[src/rtl/bcd_to_bin.sv]
// bcd_to_bin: sequential converter from eight packed BCD digits to an unsigned
// binary value. It handles one digit per clock, most significant digit first.
// It uses a start/busy/done handshake, and a done pulse follows 8 clocks after
// start is accepted.
// Optional feature macro: BCD_TO_BIN_DIGIT_EN. When it is defined, an en[7:0]
// port is added. Digits whose enable bit is low count as 0 and are not checked
// for validity.
module bcd_to_bin #(
  parameter int W_BIN = 32
) (
  input  logic             clk_100kHz,
  input  logic             rst_,
  input  logic             start,
  input  logic [3:0]       bcd0,
  input  logic [3:0]       bcd1,
  input  logic [3:0]       bcd2,
  input  logic [3:0]       bcd3,
  input  logic [3:0]       bcd4,
  input  logic [3:0]       bcd5,
  input  logic [3:0]       bcd6,
  input  logic [3:0]       bcd7,
`ifdef BCD_TO_BIN_DIGIT_EN
  input  logic [7:0]       en,
`endif
  output logic [W_BIN-1:0] bin,
  output logic             busy,
  output logic             done,
  output logic             err
);

  typedef enum logic {IDLE = 1'b0, CALC = 1'b1} state_t;

  state_t           state_reg;
  logic [31:0]      sr_reg;
  logic [W_BIN-1:0] acc_reg;
  logic [2:0]       cnt_reg;
  logic             bad_reg;
  logic [W_BIN-1:0] bin_reg;
  logic             busy_reg;
  logic             done_reg;
  logic             err_reg;

  logic [3:0]       digit_in [8];
  logic [7:0]       digit_used;
  logic [7:0]       digit_bad;
  logic [31:0]      sr_load;
  logic [W_BIN-1:0] acc_next;

  assign digit_in[0] = bcd0;
  assign digit_in[1] = bcd1;
  assign digit_in[2] = bcd2;
  assign digit_in[3] = bcd3;
  assign digit_in[4] = bcd4;
  assign digit_in[5] = bcd5;
  assign digit_in[6] = bcd6;
  assign digit_in[7] = bcd7;

`ifdef BCD_TO_BIN_DIGIT_EN
  assign digit_used = en;
`else
  assign digit_used = 8'hFF;
`endif

  // Per-digit masking and range check. A disabled digit loads as 0, which is
  // always valid, so it drops out of both the sum and the error flag.
  for (genvar gi = 0; gi < 8; gi++) begin : g_digit
    assign sr_load[gi*4 +: 4] = digit_used[gi] ? digit_in[gi] : 4'h0;
    assign digit_bad[gi]      = digit_used[gi] && (digit_in[gi] > 4'd9);
  end

  // acc*10 plus the current top digit. Shifts keep this free of a multiplier.
  assign acc_next = (acc_reg << 3) + (acc_reg << 1)
                  + {{(W_BIN-4){1'b0}}, sr_reg[31:28]};

  // Handshake FSM: latch the digits on start, then fold in one digit per edge.
  always_ff @(posedge clk_100kHz or negedge rst_) begin
    if (!rst_) begin
      state_reg <= IDLE;
      sr_reg    <= '0;
      acc_reg   <= '0;
      cnt_reg   <= '0;
      bad_reg   <= 1'b0;
      bin_reg   <= '0;
      busy_reg  <= 1'b0;
      done_reg  <= 1'b0;
      err_reg   <= 1'b0;
    end else begin
      case (state_reg)
        IDLE: begin
          done_reg <= 1'b0;
          if (start) begin
            sr_reg    <= sr_load;
            acc_reg   <= '0;
            cnt_reg   <= '0;
            bad_reg   <= |digit_bad;
            busy_reg  <= 1'b1;
            state_reg <= CALC;
          end
        end
        CALC: begin
          acc_reg <= acc_next;
          sr_reg  <= {sr_reg[27:0], 4'h0};
          cnt_reg <= cnt_reg + 3'd1;
          if (cnt_reg == 3'd7) begin
            bin_reg   <= bad_reg ? '0 : acc_next;
            err_reg   <= bad_reg;
            done_reg  <= 1'b1;
            busy_reg  <= 1'b0;
            state_reg <= IDLE;
          end
        end
        default: state_reg <= IDLE;
      endcase
    end
  end

  assign bin  = bin_reg;
  assign busy = busy_reg;
  assign done = done_reg;
  assign err  = err_reg;

endmodule

[config.mk]
export PLATFORM = asap7
export DESIGN_NAME = bcd_to_bin
export DESIGN_NICKNAME = d
export VERILOG_FILES = /design/src/rtl/bcd_to_bin.sv
export SDC_FILE = /design/constraint.sdc
export NUM_CORES = 1
export LEC_CHECK = 0
export BUFFER_PORTS_ARGS = -buffer_cell BUFx2_ASAP7_75t_R
export CAP_MARGIN = 40
export CORE_MARGIN = 1
export CORE_UTILIZATION = 45
export CORNER = TC
export CTS_BUF_LIST = BUFx16f_ASAP7_75t_R
export DETAILED_ROUTE_END_ITERATION = 10
export PLACE_DENSITY = 0.64
export SLEW_MARGIN = 20
export SYNTH_ARGS = -nofsm -noshare
export SYNTH_HDL_FRONTEND = slang
export SYNTH_SLANG_ARGS = --single-unit
[constraint.sdc]
# times in ps, capacitances in fF
create_clock -name clk_100kHz -period 1195 [get_ports clk_100kHz]
set_input_delay 239 -clock clk_100kHz [delete_from_list [all_inputs] [get_ports clk_100kHz]]
set_output_delay 239 -clock clk_100kHz [all_outputs]
set_load 2 [all_outputs]
-- After elaboration in Yosys (flattened, before gate mapping)
Index checks and enable logic that the tools add are counted.
- logic and storage cells: 43
- bits of input ports: 35
- flip-flop bits (word level): 103
- output and inout bits: 35
- bitwise logic cells: 1
- order comparisons: 8
- add/sub/neg operators: 3
- mux-type cells: 15
- equal/unequal tests: 3
- reduce and logical (&&, ||, !) cells: 4
- operator list (cell ; count):
    $mux W32 ; 2
    $pmux W32 S2 ; 1
    $pmux W31 S2 ; 1
    $add A32 B32 Y32 ; 1
    $add A32 B4 Y32 ; 1
    $gt A4 B4 Y1 const B ; 8
    $mux W31 ; 1
    $reduce_or A8 Y1 ; 1
    $pmux W1 S2 ; 3
    $pmux W3 S2 ; 1
    $reduce_and A2 Y1 ; 3
    $mux W1 ; 5
    $add A3 B1 Y3 const B ; 1
    $eq A3 B3 Y1 const B ; 1
    $mux W3 ; 1
    $ne A2 B1 Y1 const B ; 1
    $ne A2 B2 Y1 const B ; 1
    $not A1 Y1 ; 1

-- Depth between registers and ports, before layout
Gate-level depths: netlist of the first run.
- depth in word-level cells: 3
- depth in mapped cells: 12
- mapped depth without buffers: 9

-- Worst setup path before layout of the first run
Ideal clock, no wire load.
- path kind: flip-flop to flip-flop
- start point: register acc_reg[4]
- end point: register acc_reg[19]
- clock period less this slack: 501.9 ps
- stages on the path, launching flop included: 12
- arrival time: 475.1 ps
- slack: 693.1 ps
- buffers on the path: 2
- required time: 1168.2 ps
- path through: DFFASRHQNx1 > BUFx2 > BUFx4 > INVx1 > FAx1 > OR4x1 > AO32x1 > AO221x1 > NAND3x1 > AO221x1 > XNOR2x2 > OAI22x1
- longest elaborated chain between the ends: 3
- RTL lines (item ; RTL line ; text):
    from (decl) ; 35 ; logic [W_BIN-1:0] acc_reg;
    from (signal assigned) ; 101 ; acc_reg <= acc_next;
    $add A32 B32 Y32 ; 72 ; assign acc_next = (acc_reg << 3) + (acc_reg << 1)
    $add A32 B4 Y32 ; 73 ; + {{(W_BIN-4){1'b0}}, sr_reg[31:28]};
    $pmux W31 S2 ; 88 ; case (state_reg)
No other way between the ends.
A chain may end at the register's enable or synchronous reset.

-- Final worst setup path of the first run
Ends and elaborated chain as after synthesis.

==> results of run 1 <==
-- cells in the mapped netlist, types with 2 or more instances --
master	number	area, um2
OR2x2	26	2.27
NAND2x1	69	6.04
AOI211x1	7	1.22
AO221x2	3	0.481
NOR3x1	5	0.802
FAx1	3	0.612
OA211x2	43	5.02
BUFx6f	6	0.875
INVx1	91	3.98
OAI22x1	34	4.96
NOR2x1	26	2.27
AO22x1	13	1.71
OAI21x1	33	3.85
BUFx2	53	3.86
BUFx3	19	1.66
OA31x2	3	0.656
OR4x1	9	0.919
NAND3x1	4	0.642
AOI21x1	41	4.78
XNOR2x2	40	6.42
AND2x2	63	5.51
AO221x1	20	2.92
AO211x2	4	0.933
AO21x1	54	4.72
AO31x2	4	0.933
MAJx2	13	1.71
OR3x1	61	5.34
XNOR2x1	2	0.350
OA21x2	27	2.76
AO32x1	15	1.75
XOR2x2	37	5.93
AND4x1	7	0.714
MAJx3	2	0.292
AND3x1	56	4.90
DFFASRHQNx1	103	39.0
AOI22x1	5	0.729
OA22x2	6	0.875
-- where the power goes --
| part | internal (mW) | switching, mW | leakage (nW) | total [mW] |
|---|---|---|---|---|
| Sequential | 0.154 | 0.0966 | 16.9 | 0.251 |
| Clock | 0.0558 | 0.0469 | 5.57 | 0.103 |
| Combinational | 0.398 | 0.365 | 82.1 | 0.764 |
| Total | 0.609 | 0.509 | 105 | 1.12 |
-- cell type report --
type / count / area, um2
Multi-Input combinational cell: 740 / 83.8
Clock inverter: 7 / 1.36
Tap cell: 126 / 3.67
Tie cell: 103 / 4.51
Timing Repair Buffer: 78 / 6.53
Sequential cell: 103 / 39.0
Fill cell: 1567 / 146
Inverter: 91 / 3.99
Clock buffer: 9 / 2.89
-- layer usage --
layer	vias up	global-route usage [%]	part of all wire (%)
M1	3675	-	-
M2	5513	21.8	40
M3	387	19.9	52
M4	61	1.89	6.4
M5	0	1.67	2.0
M6	0	0	0
M7	-	0	0
-- kinds of logic after synthesis --
group / synth area share (%)
AO/OA/AOI/OAI: 29.0
XOR/XNOR: 9.51
adder cells (fa/ha/maj): 1.96
buffers and inverters: 7.94
flip-flops: 29.3
other: 0.0328
AND/OR/NAND/NOR: 22.3
-- final timing paths --
kind	start	to	slack, ps	depth (start not counted)
worst min-delay path	sr_reg[13]$_DFFE_PN0P_	sr_reg[17]$_DFFE_PN0P_	52	1
worst max register to register	acc_reg[4]$_DFFE_PN0P_	acc_reg[19]$_DFFE_PN0P_	625	9
worst min register to register	sr_reg[13]$_DFFE_PN0P_	sr_reg[17]$_DFFE_PN0P_	52	1
max in group asynchronous	rst_	acc_reg[8]$_DFFE_PN0P_	857	4
worst max-delay path	acc_reg[4]$_DFFE_PN0P_	acc_reg[19]$_DFFE_PN0P_	625	9
min in group asynchronous	rst_	bin[30]$_DFFE_PN0P_	197	2
==> impl_metrics.csv, run 1 <==
group,metric,value,unit
yosys,ys_warn_count,1,
hold_path,min_path_type,"reg2reg",
global_route,grt_pass1_wl,4480,um
clock_network,clk_latency,52,ps
layout,syn_to_final_growth,9.22,%
yosys,synthesis.area,133,um2
detailed_routing,drt-total-wl,2840,um
worst_setup_path,critPathMaxStageDelay,117,ps
detailed_routing,routed_via_density,7.67,
detailed_routing,first_pass_iters,4,
sta,hold_viol_final,0,
clock_network,clock-root-buffer,"BUFx16f",
placed_design,numPortBuffers,69,
sta,tightest_slew,237,ps
run,maxCapViolCount,0,
floorplanning,die_x,19.2,um
layout,stdcell_count,1257,
yosys,ys.flop_type,"DFFASRHQNx1",
worst_setup_path,cp-end-kind,"flop",
power,ir_worst_vdd,2.41,mV
floorplanning,die_area,369,um2
worst_setup_path,path_max_fanout,18,
power,p_per_area,7670,nW/um2
worst_setup_path,worstPathArrival,591,ps
layout,antenna_cells,0,
sta,skew,6.43,ps
placed_design,placed_cells,1240,
floorplanning,rows,63,
clock_network,cts_sinks,103,
sta,slew_headroom,26.0,%
global_route,grt_pass1_vias,8815,
detailed_routing,drt-initial-drc-count,244,
layout,nets,1164,
detailed_routing,wl_per_cell,2.26,um
detailed_routing,wl_m4,182,um
detailed_routing,ant_nets,0,
worst_setup_path,worstPathRequired,1216,ps
sta,min_period_over_period,47.7,%
floorplanning,start_util,45.7,%
worst_setup_path,start_kind,"flop",
clock_network,cts_tree,"built",
worst_setup_path,crit_family,"compound AO/OA/AOI/OAI gates",
detailed_routing,wl_m2,1140,um
clock_network,hold_buffers,0,
layout,final_core_util,49.9,%
power,p_leak,105,nW
power,p_total,1.12,mW
global_route,grt_overflow,0,
worst_setup_path,path_buf_inv,1,
yosys,synth.avg_cell_area,0.132,um2
clock_network,clockBufferDepth,2,
sta,max_freq,1760,MHz
layout,final_cell_mix,"DFFASRHQNx1, TIEHIx1, INVx1",
placed_design,place_ws,570,ps
sta,whs,51.7,ps
global_route,grt_max_degree,63,
yosys,ys_seq_elements,103,
yosys,synth_cell_types,45,
sta,setup_viol,0,
floorplanning,ios,70,
clock_network,clk_pin_slew,16,ps
worst_setup_path,critPathKind,"reg2reg",
clock_network,cts_setup_buffers,0,
sta,rsz0062_at_grt,"no",
layout,drive_gt1_share,32.6,%
worst_setup_path,worst_path_max_delay_cell,"FAx1",
detailed_routing,m3_length,1470,um
sta,slew_violations,0,
yosys,syn_inst,1015,
outcome,status,"complete, no violations",
sta,fin_crit,570,ps
clock_network,cts_made_buffers,9,
global_route,track_usage,9.34,%
sta,finalSetupTns,0,ps
yosys,seq_area_frac_synth,29.3,%
clock_network,htreeDepth,3,
yosys,async_flop_share,100,%
clock_network,post_cts_resize_count,0,
worst_setup_path,crit_chain,"INVx1 -> FAx1 -> OR4x1 -> AO32x1 -> AO221x1 -> NAND3x1 -> AO221x1 -> XNOR2x2 -> OAI22x1",
floorplanning,core_area,292,um2
layout,final_area,146,um2
detailed_routing,drc_errors,0,
detailed_routing,vias,9636,
placed_design,placed_cell_area,141,um2
floorplanning,die-height,19.2,um
placed_design,gp_congestion,0.566,
placed_design,hpwl,2100,um
worst_setup_path,path_common_cell,"AO221x1",
sta,finalWorstSetupSlack,625,ps
No activity file was read; power rests on OpenSTA's default activity.
==> inputs of run 2 (changes only) <==
--- a/config.mk
+++ b/config.mk
@@ -5,6 +5,7 @@
 export SDC_FILE = /design/constraint.sdc
 export NUM_CORES = 1
 export LEC_CHECK = 0
+export ABC_AREA = 1
 export BUFFER_PORTS_ARGS = -buffer_cell BUFx2_ASAP7_75t_R
 export CAP_MARGIN = 40
 export CORE_MARGIN = 1
@@ -12,7 +13,7 @@
 export CORNER = TC
 export CTS_BUF_LIST = BUFx16f_ASAP7_75t_R
 export DETAILED_ROUTE_END_ITERATION = 10
-export PLACE_DENSITY = 0.64
+export PLACE_DENSITY = 0.65
 export SLEW_MARGIN = 20
 export SYNTH_ARGS = -nofsm -noshare
 export SYNTH_HDL_FRONTEND = slang
==> constraint.sdc (replaced) <==
# times in ps, capacitances in fF
create_clock -name clk_100kHz -period 544 [get_ports clk_100kHz]
set_input_delay 108.8 -clock clk_100kHz [delete_from_list [all_inputs] [get_ports clk_100kHz]]
set_output_delay 108.8 -clock clk_100kHz [all_outputs]
set_load 2 [all_outputs]
==> run 2 against run 1 <==
Die area fell by 12%. First-iteration DRC count fell by 59%. Register-to-register slack worse by 540 ps. Synthesized cell count decreased by 18%. Design area decreased by 11%. Count of clock-buffer cells in the layout stayed put. Non-clock buffer count shrank 1. Wire length is 21% lower. Core utilization rose by 2.3 points. Worst hold slack better by 3.5 ps. Sequential share of layout area rose by 3.2 points.
==> impl_metrics.csv, run 2 <==
group,metric,value,unit
yosys,synth_most_common_cell,"INVx1",
clock_network,clockBufferDepth,2,
yosys,syn_inst,835,
detailed_routing,routed_via_density,6.75,
clock_network,hold_buffers,0,
layout,drive_gt1_share,25.7,%
clock_network,clock-root-buffer,"BUFx16f",
floorplanning,die_area,323,um2
detailed_routing,m3_length,1080,um
detailed_routing,wl_per_cell,2.03,um
yosys,synthesis.area,115,um2
clock_network,cts_made_buffers,9,
layout,nets,1024,
run,maxCapViolCount,0,
detailed_routing,wl_m2,957,um
layout,final_area,130,um2
placed_design,hpwl,1720,um
yosys,synth_cell_types,33,
detailed_routing,top_layer_used,"M5",
layout,final_cell_mix,"INVx1, DFFASRHQNx1, TIEHIx1",
yosys,synth_common_cells,"INVx1, DFFASRHQNx1, OAI21x1, NOR2x1, XOR2x2",
floorplanning,die_x,18.0,um
detailed_routing,drt-total-wl,2250,um
sta,fin_crit,460,ps
floorplanning,core_area,249,um2
worst_setup_path,critPathKind,"reg2reg",
sta,tightest_slew,220,ps
hold_path,worstHoldStart,"bad_reg$_DFFE_PN0P_",
worst_setup_path,crit_start,"acc_reg[0]$_DFFE_PN0P_",
worst_setup_path,worstPathRequired,567,ps
clock_network,cts_setup_buffers,0,
sta,finalSetupTns,0,ps
worst_setup_path,reg2reg_depth,10,
global_route,track_usage,8.63,%
sta,skew,7.20,ps
layout,syn_to_final_growth,13.2,%
clock_network,htreeDepth,3,
placed_design,placed_cell_area,125,um2
yosys,async_flop_share,100,%
global_route,grt_overflow,0,
floorplanning,start_util,46.1,%
sta,rsz0062_at_grt,"no",
yosys,seq_area_frac_synth,34.0,%
worst_setup_path,regToRegEndpoint,"acc_reg[18]$_DFFE_PN0P_",
sta,hold_viol_final,0,
sta,min_period_over_period,84.5,%
placed_design,gp_congestion,0.585,
worst_setup_path,reg2reg_from,"acc_reg[0]$_DFFE_PN0P_",
clock_network,cts_tree,"built",
clock_network,cts_sinks,103,
global_route,grt_max_degree,47,
yosys,synth.avg_cell_area,0.138,um2
floorplanning,rows,58,
worst_setup_path,worstPathArrival,483,ps
detailed_routing,drt-initial-drc-count,100,
layout,final_common_cell,"INVx1",
outcome,status,"complete, no violations",
worst_setup_path,start_kind,"flop",
layout,antenna_cells,0,
detailed_routing,wl_m4,162,um
hold_path,min_to,"bad_reg$_DFFE_PN0P_",
yosys,ys_top_cells_by_area,"DFFASRHQNx1, XOR2x2, OAI21x1",
yosys,ys.flop_type,"DFFASRHQNx1",
sta,max_freq,2170,MHz
clock_network,clk_latency,53,ps
detailed_routing,drc_errors,0,
sta,slew_violations,0,
yosys,yosysTopAreaCell,"DFFASRHQNx1",
sta,slew_headroom,31.4,%
hold_path,hold_depth,1,
floorplanning,die-height,18.0,um
hold_path,min_path_type,"reg2reg",
clock_network,post_cts_resize_count,0,
yosys,synth.top_cell.area_share,34.0,%
placed_design,numPortBuffers,69,
yosys,ys_seq_elements,103,
global_route,grt_pass1_wl,3570,um
sta,setup_viol,0,
worst_setup_path,cp-end-kind,"flop",
detailed_routing,vias,7477,
yosys,ys_warn_count,1,
worst_setup_path,path_max_fanout,4,
clock_network,clk_pin_slew,15,ps
detailed_routing,ant_nets,0,
worst_setup_path,r2r_slack,84,ps
detailed_routing,first_pass_iters,4,
floorplanning,ios,70,
global_route,grt_pass1_vias,6862,
-- run 2: per-stage QoR --
stage / worst slack, ps / util, % / std cells / hold WS, ps
final: 84.1 / 52.2 / 1107 / 55.2
after global routing: 63.5 / 52.2 / 1107 / 57.8
after floorplan: 118 / - / 937 / 54.1
after detailed placement: 90.4 / 50.2 / 1091 / 56.2
after CTS: 81.4 / 52.2 / 1107 / 55.8
after global placement: 97.2 / 50.1 / 1090 / 56.0
-- run 2: how the worst max path moves through the flow --
stage                              end  slack (ps)  cells after the start
2_1_floorplan  acc_reg[26]$_DFFE_PN0P_         118                     11
3_3_place_gp       bin[18]$_DFFE_PN0P_          97                     10
3_5_place_dp       bin[18]$_DFFE_PN0P_          90                     10
4_1_cts        acc_reg[18]$_DFFE_PN0P_          81                     10
5_1_grt        acc_reg[18]$_DFFE_PN0P_          64                     10
6_report       acc_reg[18]$_DFFE_PN0P_          84                     10
-- run 2: layout make-up --
type,instances,area (um2)
timing repair buffer,77,6.04
clock buffer,9,2.89
inverter,133,5.93
tie,103,4.51
sequential,103,39.0
tap,116,3.38
clock inverter,7,2.00
multi-input combinational,559,66.4
fill,1360,119
-- run 2: cell families after synthesis --
family / share of synthesized area (%)
AOI/OAI and AO/OA: 24.6
buffers and inverters: 8.32
adders and majority gates: 0.761
xor gates and xnor gates: 13.7
other: 0.0380
and+or+nand+nor: 18.6
DFF: 34.0
-- run 2: routing by layer --
| metal | track usage (%) | up-vias |
|---|---|---|
| M1 | - | 2852 |
| M2 | 21.9 | 4273 |
| M3 | 16.7 | 306 |
| M4 | 2.02 | 46 |
| M5 | 1.70 | 0 |
| M6 | 0 | 0 |
| M7 | 0 | - |
-- run 2: critical path, stage by stage (launching register included) --
cell and delay [ps]:
DFFASRHQNx1 81, FAx1 94, FAx1 63, NOR2x1 28, NAND3x1 24, NAND2x1 16
NAND2x1 24, NAND2x1 24, AO21x1 32, XOR2x2 32, OAI22x1 13
Power of run 2 is not shown: default switching activity piles up to over one toggle a cycle in this logic, so the estimate is an artifact.
